[config.mk]
export PLATFORM = asap7
export DESIGN_NAME = alu_operand_sequencer_flat
export DESIGN_NICKNAME = d
export VERILOG_FILES = /design/src/rtl/alu_pkg.sv /design/src/rtl/alu_operand_sequencer_if.sv /design/src/rtl/edge_detect_rise.sv /design/src/rtl/alu_operand_sequencer.sv /design/src/flat_wrapper.sv
export SDC_FILE = /design/constraint.sdc
export NUM_CORES = 1
export LEC_CHECK = 0
export BUFFER_PORTS_ARGS = -buffer_cell BUFx3_ASAP7_75t_R
export CELL_PAD_IN_SITES_DETAIL_PLACEMENT = 2
export CELL_PAD_IN_SITES_GLOBAL_PLACEMENT = 2
export CORE_MARGIN = 1
export CORE_UTILIZATION = 32
export CORNER = BC
export DETAILED_ROUTE_END_ITERATION = 8
export PLACE_DENSITY_LB_ADDON = 0.25
export SETUP_SLACK_MARGIN = 5.0
export SYNTH_ARGS = -nofsm -noshare
export SYNTH_HDL_FRONTEND = slang
export SYNTH_SLANG_ARGS = --single-unit
export TNS_END_PERCENT = 5
[constraint.sdc]
# times in ps, capacitances in fF
create_clock -name clk -period 200 [get_ports clk]
set_input_delay 20 -clock clk [delete_from_list [all_inputs] [get_ports clk]]
set_output_delay 20 -clock clk [all_outputs]
set_load 1 [all_outputs]
[src/rtl/alu_pkg.sv]
// Shared definitions for the ALU operand sequencer: data width, opcodes, FSM states.
package alu_pkg;

  localparam int DATA_W = 4;

  localparam logic [DATA_W-1:0] OP_ADD = 4'd0;
  localparam logic [DATA_W-1:0] OP_SUB = 4'd1;
  localparam logic [DATA_W-1:0] OP_MUL = 4'd2;
  localparam logic [DATA_W-1:0] OP_DIV = 4'd3;
  localparam logic [DATA_W-1:0] OP_AND = 4'd4;
  localparam logic [DATA_W-1:0] OP_OR  = 4'd5;

  typedef enum logic [2:0] {
    GET_A  = 3'd0,
    GET_B  = 3'd1,
    GET_OP = 3'd2,
    ISSUE  = 3'd3,
    WAIT   = 3'd4,
    SHOW   = 3'd5
  } seq_state_t;

endpackage

[src/rtl/alu_operand_sequencer_if.sv]
// Operand/result bus between the sequencer (master) and the registered ALU (slave).
interface alu_operand_sequencer_if;
  import alu_pkg::*;

  logic              alu_reset;
  logic [DATA_W-1:0] data_a;
  logic [DATA_W-1:0] data_b;
  logic [DATA_W-1:0] alu_sel;
  logic [DATA_W-1:0] alu_out;
  logic              carry_flag;

  modport master (output alu_reset, data_a, data_b, alu_sel,
                  input  alu_out, carry_flag);
  modport slave  (input  alu_reset, data_a, data_b, alu_sel,
                  output alu_out, carry_flag);
endinterface

[src/rtl/edge_detect_rise.sv]
// Registered rising-edge detector; the pulse is high for the first cycle d_i is seen high.
module edge_detect_rise (
  input  logic clk,
  input  logic reset_n,
  input  logic d_i,
  output logic pulse_o
);
  logic d_q;

  always_ff @(posedge clk) begin
    if (!reset_n) d_q <= 1'b0;
    else          d_q <= d_i;
  end

  assign pulse_o = d_i & ~d_q;
endmodule

[src/rtl/alu_operand_sequencer.sv]
// Collects A, B and opcode from switches, issues them to the ALU and holds the result.
// Optional macro DIV_ZERO_CHECK_EN: divide by zero short-circuits to SHOW with err=1.
module alu_operand_sequencer
  import alu_pkg::*;
#(
  parameter int ALU_LATENCY = 1
) (
  input  logic                          clk,
  input  logic                          reset_n,
  input  logic [DATA_W-1:0]             sw_value,
  input  logic                          btn_enter,
  input  logic                          btn_clear,
  alu_operand_sequencer_if.master       alu,
  output logic [DATA_W-1:0]             result,
  output logic                          result_carry,
  output logic                          result_valid,
  output logic [2:0]                    stage,
  output logic                          err
);
  localparam logic [2:0] WAIT_INIT = 3'(ALU_LATENCY - 1);

  logic              enter_pulse;
  seq_state_t        state_q, state_d;
  logic [DATA_W-1:0] a_q, a_d, b_q, b_d, sel_q, sel_d, res_q, res_d;
  logic              carry_q, carry_d, err_q, err_d;
  logic [2:0]        cnt_q, cnt_d;

  edge_detect_rise u_enter_edge (
    .clk     (clk),
    .reset_n (reset_n),
    .d_i     (btn_enter),
    .pulse_o (enter_pulse)
  );

  always_comb begin
    state_d = state_q;
    a_d     = a_q;
    b_d     = b_q;
    sel_d   = sel_q;
    res_d   = res_q;
    carry_d = carry_q;
    err_d   = err_q;
    cnt_d   = cnt_q;
    // Clear overrides everything but keeps the last captured result on display.
    if (btn_clear) begin
      state_d = GET_A;
      err_d   = 1'b0;
    end else begin
      case (state_q)
        GET_A: if (enter_pulse) begin a_d = sw_value; state_d = GET_B; end
        GET_B: if (enter_pulse) begin b_d = sw_value; state_d = GET_OP; end
        GET_OP: if (enter_pulse) begin
          sel_d   = sw_value;
          state_d = ISSUE;
`ifdef DIV_ZERO_CHECK_EN
          if (sw_value == OP_DIV && b_q == '0) begin
            state_d = SHOW;
            err_d   = 1'b1;
            res_d   = '0;
            carry_d = 1'b0;
          end
`endif
        end
        ISSUE: begin
          cnt_d   = WAIT_INIT;
          state_d = WAIT;
        end
        WAIT: begin
          if (cnt_q == '0) begin
            res_d   = alu.alu_out;
            carry_d = alu.carry_flag;
            state_d = SHOW;
          end else begin
            cnt_d = cnt_q - 3'd1;
          end
        end
        SHOW: if (enter_pulse) begin state_d = GET_A; err_d = 1'b0; end
        default: state_d = GET_A;
      endcase
    end
  end

  always_ff @(posedge clk) begin
    if (!reset_n) begin
      state_q <= GET_A;
      a_q     <= '0;
      b_q     <= '0;
      sel_q   <= '0;
      res_q   <= '0;
      carry_q <= 1'b0;
      err_q   <= 1'b0;
      cnt_q   <= '0;
    end else begin
      state_q <= state_d;
      a_q     <= a_d;
      b_q     <= b_d;
      sel_q   <= sel_d;
      res_q   <= res_d;
      carry_q <= carry_d;
      err_q   <= err_d;
      cnt_q   <= cnt_d;
    end
  end

  assign alu.alu_reset = ~reset_n;
  assign alu.data_a    = a_q;
  assign alu.data_b    = b_q;
  assign alu.alu_sel   = sel_q;
  assign result        = res_q;
  assign result_carry  = carry_q;
  assign result_valid  = (state_q == SHOW);
  assign stage         = state_q;
  assign err           = err_q;
endmodule
[src/flat_wrapper.sv]
// flat-port wrapper written by rule: the top's interface ports become plain ports
module alu_operand_sequencer_flat import alu_pkg::*;
#(
  parameter int ALU_LATENCY = 1
)
  (clk, reset_n, sw_value, btn_enter, btn_clear, result, result_carry, result_valid, stage, err, alu_alu_reset, alu_data_a, alu_data_b, alu_alu_sel, alu_alu_out, alu_carry_flag);
  alu_operand_sequencer_if alu_i ();
  input  logic clk;
  input  logic reset_n;
  input  logic [DATA_W-1:0] sw_value;
  input  logic btn_enter;
  input  logic btn_clear;
  output logic [DATA_W-1:0] result;
  output logic result_carry;
  output logic result_valid;
  output logic [2:0] stage;
  output logic err;
  output wire logic [$bits(alu_i.alu_reset)-1:0] alu_alu_reset;
  output wire logic [$bits(alu_i.data_a)-1:0] alu_data_a;
  output wire logic [$bits(alu_i.data_b)-1:0] alu_data_b;
  output wire logic [$bits(alu_i.alu_sel)-1:0] alu_alu_sel;
  input wire logic [$bits(alu_i.alu_out)-1:0] alu_alu_out;
  input wire logic [$bits(alu_i.carry_flag)-1:0] alu_carry_flag;
  assign alu_alu_reset = alu_i.alu_reset;
  assign alu_data_a = alu_i.data_a;
  assign alu_data_b = alu_i.data_b;
  assign alu_alu_sel = alu_i.alu_sel;
  assign alu_i.alu_out = alu_alu_out;
  assign alu_i.carry_flag = alu_carry_flag;
  alu_operand_sequencer #(.ALU_LATENCY(ALU_LATENCY)) u_core (.clk(clk), .reset_n(reset_n), .sw_value(sw_value), .btn_enter(btn_enter), .btn_clear(btn_clear), .alu(alu_i), .result(result), .result_carry(result_carry), .result_valid(result_valid), .stage(stage), .err(err));
endmodule
==> qor.yml, run 1 <==
cts_buffers: 3
crit_chain: "BUFx3, AND3x1, BUFx3"
finalCritPeriodShare: 0.885
port_buffers: 34
cp-end-kind: "output pin"
final_hold_viol_count: 0
grt_pass1_vias: 1260
worstPathMaxFanout: 6
ant_nets: 0
crit_arrival_ps: 157
core.rowCount: 26
max_freq_mhz: 5650
antenna_cells: 0
fp.coreArea_um2: 49.7
hp-start: "sw_value[0]"
min_period_ps: 177
cts_sinks: 24
syn_to_final_growth_pct: 27.4
netlist.area_leader.share: 0.431
pin_count: 36
cts_tree: "built"
clockBufferDepth: 2
cts_setup_buffers: 0
routedWlPerCell_um: 1.69
critPathKind: "flop to output pin"
synth_area_leaders: "DFFHQNx1 43%, OA211x2 14%, NAND2x1 11%"
drtIter0Drc: 17
vias: 1227
place_worst_setup_slack_ps: 25.2
grt_pass1_wl_um: 605
slew_headroom: 0.807
die_h_um: 9.12
tightest_slew_ps: 61.8
overflow: 0
final-max-slew-violation-count: 0
clock_tree.root_cell: "BUFx2"
cts-resized-gates: 0
drive_above_1_share: 0.485
powerDensity_nw_per_um2: 15100
async_reset_ff_frac: 0
drv_cap: 0
clk_latency_ps: 37
yosysWarnings: 1
hpwl_um: 274
whs_ps: 1.82
vias_per_cell: 5.65
p_leak_nw: 13.4
synth_cells: 128
rr_startpoint: "u_core.stage[0]"
ys.flop_type: "DFFHQNx1"
track_usage: 0.0556
slowest_stage: "DFFHQNx1"
path_common_cell: "BUFx3"
synth_area_per_cell_um2: 0.127
die_area_um2: 83.2
status: "completed"
crit_required_ps: 180
yosys.area.top_type: "DFFHQNx1"
cp_top_family: "flip-flops"
crit_buf_inv: 2
nets: 179
drc: 0
critPathMaxStageDelay_ps: 60
tns_ps: 0
synth_cell_types: 25
totalWireLength_um: 367
drt-pass1-iter-count: 2
htreeDepth: 1
place_congestion: 0.490
rsz0062_at_grt: "false"
holdCritPathClass: "primary input to flop"
finalSetupViolCount: 0
clk_pin_slew_worst_paths_ps: 31
grt_max_degree: 25
start_kind: "flop"
fin_worst_skew_ps: 2.92
ys_seq_elements: 24
cp-startpoint: "u_core.stage[1]"
syn-num-nets: 141
peakVddDrop_uv: 3410
setup_slack_ps: 23.0
r2r_slack_ps: 27
yosysSeqAreaShare: 0.431
initial_core_util: 0.327
cts_hold_buf: 6
netlist_area_um2: 16.2
die_w_um: 9.12
==> power breakdown <==
part	switching (mW)	leakage [nW]	internal, mW
Clock	0.0572	0.217	0.0326
Sequential	0.00338	3.94	0.184
Combinational	0.0154	9.21	0.0202
==> final timing paths <==
check	endpoint	depth (start not counted)
setup / recovery	result_valid	3
hold reg to reg	u_core.stage[1]	1
hold / removal	u_core.alu.data_b[0]	2
setup reg to reg	u_core.result[1]	4
==> placed cells by master (no fill, tap or decap) <==
cell,Yosys,layout
AND4x2,2,2
OR5x1,2,2
AO21x1,3,3
AO32x1,1,1
BUFx4f,0,1
AOI21x1,1,1
NAND2x1,20,20
OR4x1,2,2
INVx4,1,1
OA211x2,19,19
AND5x1,1,1
DFFHQNx1,24,24
AND3x1,6,6
AND2x2,3,3
INVx2,1,1
NAND3x1,1,1
OA21x2,3,3
INVx1,21,21
TIELOx1,1,1
OR2x2,1,1
INVx6,1,1
NOR2x1,2,2
OR3x2,1,1
BUFx2,3,10
BUFx3,4,37
==> registers in the layout (all words and copies together) (netlist names) <==
register,flops
u_core.result_carry,1
u_core.u_enter_edge.d_q,1
u_core.alu.data_b,4
u_core.cnt_q,3
u_core.alu.data_a,4
u_core.result,4
u_core.alu.alu_sel,4
u_core.stage,3
==> area by class of cell <==
cell class                      instances  area [um2]
Fill cell                             328        29.0
Timing Repair Buffer                   44        3.75
Tie cell                                1      0.0437
Tap cell                               52        1.52
Sequential cell                        24        7.00
Multi-Input combinational cell         68        6.87
Inverter                               24        1.18
Clock buffer                            4       0.335
==> metal layers <==
metal / wire length [um] / global-route usage
M5: 16 / 0.0230
M7: 0 / 0
M4: 18 / 0.0158
M2: 155 / 0.119
M3: 176 / 0.112
M6: 0 / 0
==> worst register-to-register path: stages (launching register included) <==
cell and delay (ps):
DFFHQNx1 62, NAND2x1 15, OR4x1 52, NAND2x1 16
OA211x2 21
==> synthesized netlist by cell type, types with 2 or more instances <==
master / number
OA21x2: 3
OR4x1: 2
INVx1: 21
BUFx2: 3
NOR2x1: 2
OR5x1: 2
DFFHQNx1: 24
AND3x1: 6
BUFx3: 4
OA211x2: 19
AND4x2: 2
BUFx6f: 4
AND2x2: 3
NAND2x1: 20
AO21x1: 3
==> per-stage QoR <==
| step | power [mW] | utilization | cells | area (um2) |
|---|---|---|---|---|
| finish | 0.313 | 0.417 | 217 | 20.7 |
| global placement | 0.227 | 0.400 | 206 | 19.8 |
| floorplan | 0.213 | - | 128 | 16.2 |
| detailed placement | 0.227 | 0.400 | 206 | 19.8 |
| CTS | 0.315 | 0.415 | 216 | 20.6 |
| global route | 0.322 | 0.417 | 217 | 20.7 |
==> cells by family after synthesis <==
group / after synthesis / synth area share
AOI/OAI and AO/OA: 27 / 0.186
buffers and inverters: 35 / 0.144
DFF: 24 / 0.431
other: 1 / 0.00269
and+or+nand+nor: 41 / 0.237
Note: power is estimated with default switching activity, not from simulation.
==> run 2: changes to the inputs <==
--- a/config.mk
+++ b/config.mk
@@ -16,5 +16,7 @@
 export SETUP_SLACK_MARGIN = 5.0
 export SYNTH_ARGS = -nofsm -noshare
 export SYNTH_HDL_FRONTEND = slang
+export SYNTH_HIERARCHICAL = 1
+export SYNTH_MINIMUM_KEEP_SIZE = 0
 export SYNTH_SLANG_ARGS = --single-unit
 export TNS_END_PERCENT = 5
==> run 2 against run 1 <==
Against the previous run: flip-flop and latch count stayed put; global-route usage is 0.16 points lower; via count is 1.6% higher; synthesized cell count is 1.6% higher; die area is 0.77% higher; sequential share of layout area is 0.63 points lower; area after synthesis is 0.99% higher; clock power is 7.2% lower; final cell count is 2.3% higher; highest routed layer unchanged; count of clock-buffer cells in the layout is 1 lower; largest power group unchanged; design area is 1.9% higher.
==> qor.yml, run 2 <==
grt_max_degree: 26
peakVddDrop_uv: 2500
p_leak_nw: 13.6
drtIter0Drc: 29
nets: 184
final-max-slew-violation-count: 0
place_congestion: 0.487
vias_per_cell: 5.62
max_freq_mhz: 5650
htreeDepth: 1
die_area_um2: 83.9
hpwl_um: 265
netlist.area_leader.share: 0.427
initial_core_util: 0.328
ant_nets: 0
crit_required_ps: 229
cts_tree: "built"
synth_cells: 130
pin_count: 36
fp.coreArea_um2: 50.0
worstPathMaxFanout: 10
start_kind: "flop"
yosysMostFrequentCell: "DFFHQNx1"
drive_above_1_share: 0.465
whs_ps: 5.02
slew_headroom: 0.808
overflow: 0
status: "completed"
antenna_cells: 0
clock_tree.root_cell: "BUFx2"
finalSetupViolCount: 0
core.rowCount: 26
syn-num-nets: 143
vias: 1247
layout_commonest_cell: "BUFx3"
rsz0062_at_grt: "false"
fin_worst_skew_ps: 2.49
die_w_um: 9.16
drt-pass1-iter-count: 2
drc: 0
port_buffers: 34
holdCritPathClass: "primary input to flop"
drv_cap: 0
synth_cell_types: 22
cp-end-kind: "flop"
synth_area_leaders: "DFFHQNx1 43%, OA211x2 14%, NAND2x1 9.6%"
clockBufferDepth: 2
cts_buffers: 3
hold_depth: 3
most-common-layout-cells: "36 x BUFx3, 24 x DFFHQNx1, 23 x INVx1"
clk_pin_slew_worst_paths_ps: 31
async_reset_ff_frac: 0
critPathKind: "flop to flop"
final_hold_viol_count: 0
ys_seq_elements: 24
tightest_slew_ps: 61.4
netlist_area_um2: 16.4
cts-resized-gates: 0
tns_ps: 0
yosysWarnings: 34
ys.flop_type: "DFFHQNx1"
synth_common_cells: "24 x DFFHQNx1, 23 x INVx1, 20 x OA211x2"
yosys.area.top_type: "DFFHQNx1"
clk_latency_ps: 37
cts_sinks: 24
routedWlPerCell_um: 1.62
grt_pass1_vias: 1253
totalWireLength_um: 360
die_h_um: 9.16
finalCritPeriodShare: 0.886
synth_area_per_cell_um2: 0.126
crit_arrival_ps: 206
syn_to_final_growth_pct: 28.5
min_period_ps: 177
powerDensity_nw_per_um2: 14700
yosysSeqAreaShare: 0.427
reg2regPathDepth: 4
track_usage: 0.0540
grt_pass1_wl_um: 589
run 2: cell count changes after synthesis, sizes merged, moves of 2 or more:
| cell | change |
|---|---|
| AND3 | +4 |
| AO21 | -2 |
| INV | +2 |
| NAND2 | -2 |
| OR4 | +2 |
run 2: repair_timing:
item / 4_1_cts / 5_1_grt
setup buffers: 0 / 0
hold buffers: 9 / 1
hold endpoints to repair: 13 / 3
run 2: worst paths after layout:
kind,startpoint,to,slack (ps)
setup / recovery,u_core/stage[0],u_core/result[3],23
hold / removal,btn_enter,u_core/u_enter_edge/d_q,5
setup reg to reg,u_core/stage[0],u_core/result[3],23
hold reg to reg,u_core/cnt_q[2],u_core/cnt_q[2],53
run 2: stage by stage:
step / total power [mW] / area [um2] / instances / util / setup slack [ps]
floorplan: 0.214 / 16.4 / 130 / - / 47.4
global placement: 0.229 / 20.1 / 208 / 0.401 / 26.2
detailed placement: 0.229 / 20.1 / 208 / 0.401 / 23.0
CTS: 0.312 / 21.0 / 221 / 0.420 / 23.3
global route: 0.319 / 21.1 / 222 / 0.421 / 16.4
finish: 0.310 / 21.1 / 222 / 0.421 / 22.9
run 2: logic make-up (layout without fill, tap and decap cells):
family / count (synthesis) / after routing / share of synthesized area
simple gates: 43 / 43 / 0.252
buf+inv: 36 / 76 / 0.140
compound gates: 26 / 26 / 0.180
flops: 24 / 24 / 0.427
other cells: 1 / 1 / 0.00267
run 2: layer usage:
metal,wire (um),GRT usage,vias up
M7,0,0,-
M6,0,0,0
M5,16,0.0225,0
M4,24,0.0182,22
M3,168,0.104,63
M2,150,0.118,653
M1,-,-,509
run 2: final cells by class:
cell class | count | area (um2)
inverter | 26 | 1.28
clock buffer | 3 | 0.219
timing repair buffer | 46 | 3.88
sequential | 24 | 7.00
clock inverter | 1 | 0.0729
fill | 346 | 29.0
multi-input combinational | 69 | 7.07
tie | 1 | 0.0437
tap | 52 | 1.52
run 2: critical path: stages (launching register included):
cell	delay (ps)
DFFHQNx1	65
INVx8	10
OR5x1	57
NAND2x1	14
OA211x2	21
run 2: report_power, final:
group | switching (mW) | total, mW | internal (mW)
clock network | 0.0596 | 0.0832 | 0.0236
logic | 0.0169 | 0.0390 | 0.0221
registers | 0.00324 | 0.188 | 0.184
==> run 3: changes to the inputs <==
--- a/config.mk
+++ b/config.mk
@@ -5,11 +5,12 @@
 export SDC_FILE = /design/constraint.sdc
 export NUM_CORES = 1
 export LEC_CHECK = 0
-export BUFFER_PORTS_ARGS = -buffer_cell BUFx3_ASAP7_75t_R
+export ABC_AREA = 1
+export BUFFER_PORTS_ARGS = -buffer_cell BUFx4_ASAP7_75t_R
 export CELL_PAD_IN_SITES_DETAIL_PLACEMENT = 2
 export CELL_PAD_IN_SITES_GLOBAL_PLACEMENT = 2
 export CORE_MARGIN = 1
-export CORE_UTILIZATION = 32
+export CORE_UTILIZATION = 33
 export CORNER = BC
 export DETAILED_ROUTE_END_ITERATION = 8
 export PLACE_DENSITY_LB_ADDON = 0.25
==> run 3 against run 2 <==
Against the previous run: sequential share of layout area shrank 4.9 points; register-to-register slack gained 5 ps; critical path depth is the same; final cell count grew 14%; critical path type is now flop to output pin; largest cell class unchanged.
==> qor.yml, run 3 <==
most-common-layout-cells: "34 x BUFx4, 28 x INVx1, 23 x DFFHQNx1"
overflow: 0
yosysWarnings: 34
holdCritPathClass: "primary input to flop"
async_reset_ff_frac: 0
finalCritPeriodShare: 0.921
synth_cell_types: 24
synthAdderAreaFrac: 0
critPathKind: "flop to output pin"
htreeDepth: 1
clk_latency_ps: 38
die_h_um: 9.70
yosysMostFrequentCell: "INVx1"
synth_cells: 162
slew_headroom: 0.764
synth_area_per_cell_um2: 0.121
clk_pin_slew_worst_paths_ps: 32
routedWlPerCell_um: 1.76
rsz0062_at_grt: "false"
vias_per_cell: 5.60
cts_sinks: 24
syn-num-nets: 175
initial_core_util: 0.338
p_total_mw: 0.335
grt_max_degree: 16
crit_chain: "INVx4, NAND2x1, NOR2x1, BUFx4"
crit_cells: 4
place_congestion: 0.490
start_kind: "flop"
cts_buffers: 3
grt_pass1_wl_um: 723
drtIter0Drc: 24
worstPathMaxFanout: 7
nets: 212
peakVddDrop_uv: 2840
yosys.area.top_type: "DFFHQNx1"
netlist.area_leader.share: 0.357
fp.coreArea_um2: 58.0
netlist_area_um2: 19.6
status: "completed"
synth_compound_area_frac: 0.195
final-max-slew-violation-count: 0
clockBufferDepth: 2
setup_slack_ps: 15.8
ant_nets: 0
cts_setup_buffers: 0
powerDensity_nw_per_um2: 13500
fill_cells: 395
layout_commonest_cell: "BUFx4"
crit_buf_inv: 2
antenna_cells: 0
power.share.clock: 0.276
totalWireLength_um: 447
p_sw_mw: 0.0910
cp_top_family: "flip-flops"
die_w_um: 9.70
place_worst_setup_slack_ps: 18.4
finalSetupViolCount: 0
tns_ps: 0
clock_tree.root_cell: "BUFx2"
ys.flop_type: "DFFHQNx1"
drc: 0
swShare: 0.271
max_freq_mhz: 5430
grt_pass1_vias: 1531
final_util: 0.427
die_area_um2: 94.1
hpwl_um: 365
fin_worst_skew_ps: 3.09
p_int_mw: 0.244
port_buffers: 34
track_usage: 0.0599
syn_to_final_growth_pct: 26.4
critPathMaxStageDelay_ps: 59
p_leak_nw: 15.9
crit_arrival_ps: 164
tightest_slew_ps: 75.5
crit_required_ps: 180
synth_comb_area_leader: "simple AND/OR/NAND/NOR gates"
pin_count: 36
seqPwrFrac: 0.559
ys_seq_elements: 24
synth-simple-area-share: 0.320
cts_tree: "built"
cp-end-kind: "output pin"
synth-xor-area-share: 0.00819
drive_above_1_share: 0.303
multi_input_area_um2: 10.2
final_hold_viol_count: 0
pwr-share-comb: 0.165
reg2regPathDepth: 6
whs_ps: 0.945
core.rowCount: 28
vias: 1422
yosysSeqAreaShare: 0.357
hold_depth: 3
min_period_ps: 184
drt-pass1-iter-count: 3
slowest_stage: "DFFHQNx2"
synth_common_cells: "28 x INVx1, 24 x DFFHQNx1, 16 x NAND2x1"
seqCellArea_um2: 7.01
drv_cap: 0
synth_area_leaders: "DFFHQNx1 36%, AOI21x1 8.9%, NAND2x1 7.1%"
[run 3: worst paths after layout]
path | slack, ps | startpoint | end
hold / removal | 0.9 | alu_alu_out[2] | u_core/result[2]
setup reg to reg | 27 | u_core/stage[0] | u_core/result_carry
setup / recovery | 16 | u_core/stage[0] | result_valid
hold reg to reg | 46 | u_core/result[0] | u_core/result[0]
[run 3: cell families after synthesis]
| logic type | count (synthesis) |
|---|---|
| flip-flops | 24 |
| buffers and inverters | 40 |
| AO/OA/AOI/OAI | 36 |
| other | 1 |
| AND/OR/NAND/NOR | 60 |
| XOR/XNOR | 1 |
[run 3: worst reg2reg max path: cells and delay by family, from the launching register on]
family / cells / stage delay, ps
AOI/OAI and AO/OA: 1 / 8
DFF: 1 / 60
and+or+nand+nor: 5 / 103
[run 3: what timing repair did]
item                       CTS  global route
gates resized for setup      0             1
setup endpoints to repair    0             1
hold buffers                 1             2
hold endpoints to repair     1             2
[run 3: power groups by stage]
stage,clock [mW],combinational [mW],sequential [mW]
final,0.0926,0.0554,0.187
after global routing,0.0979,0.0580,0.188
after CTS,0.0941,0.0550,0.187
after detailed placement,0,0.0543,0.194
after global placement,0,0.0534,0.194
after floorplan,0,0.0367,0.193
[run 3: layout make-up]
cell class | count | area share
inverters | 31 | 0.0583
tie cells | 1 | 0.00177
clock buffers | 4 | 0.0135
multi-input cells | 97 | 0.414
repair buffers | 41 | 0.163
well taps | 56 | 0.0660
flip-flops and latches | 24 | 0.283
[run 3: through the flow]
step	cell area, um2	instances
floorplan	19.6	162
global placement	24.2	247
detailed placement	24.2	247
CTS	24.6	252
global route	24.8	254
finish	24.8	254
[run 3: layer usage]
layer,vias up,routed length (um),global-route usage
M7,-,0,0
M6,0,0,0
M5,0,15,0.0215
M4,20,27,0.0224
M3,62,230,0.124
M2,746,174,0.122
M1,594,-,-
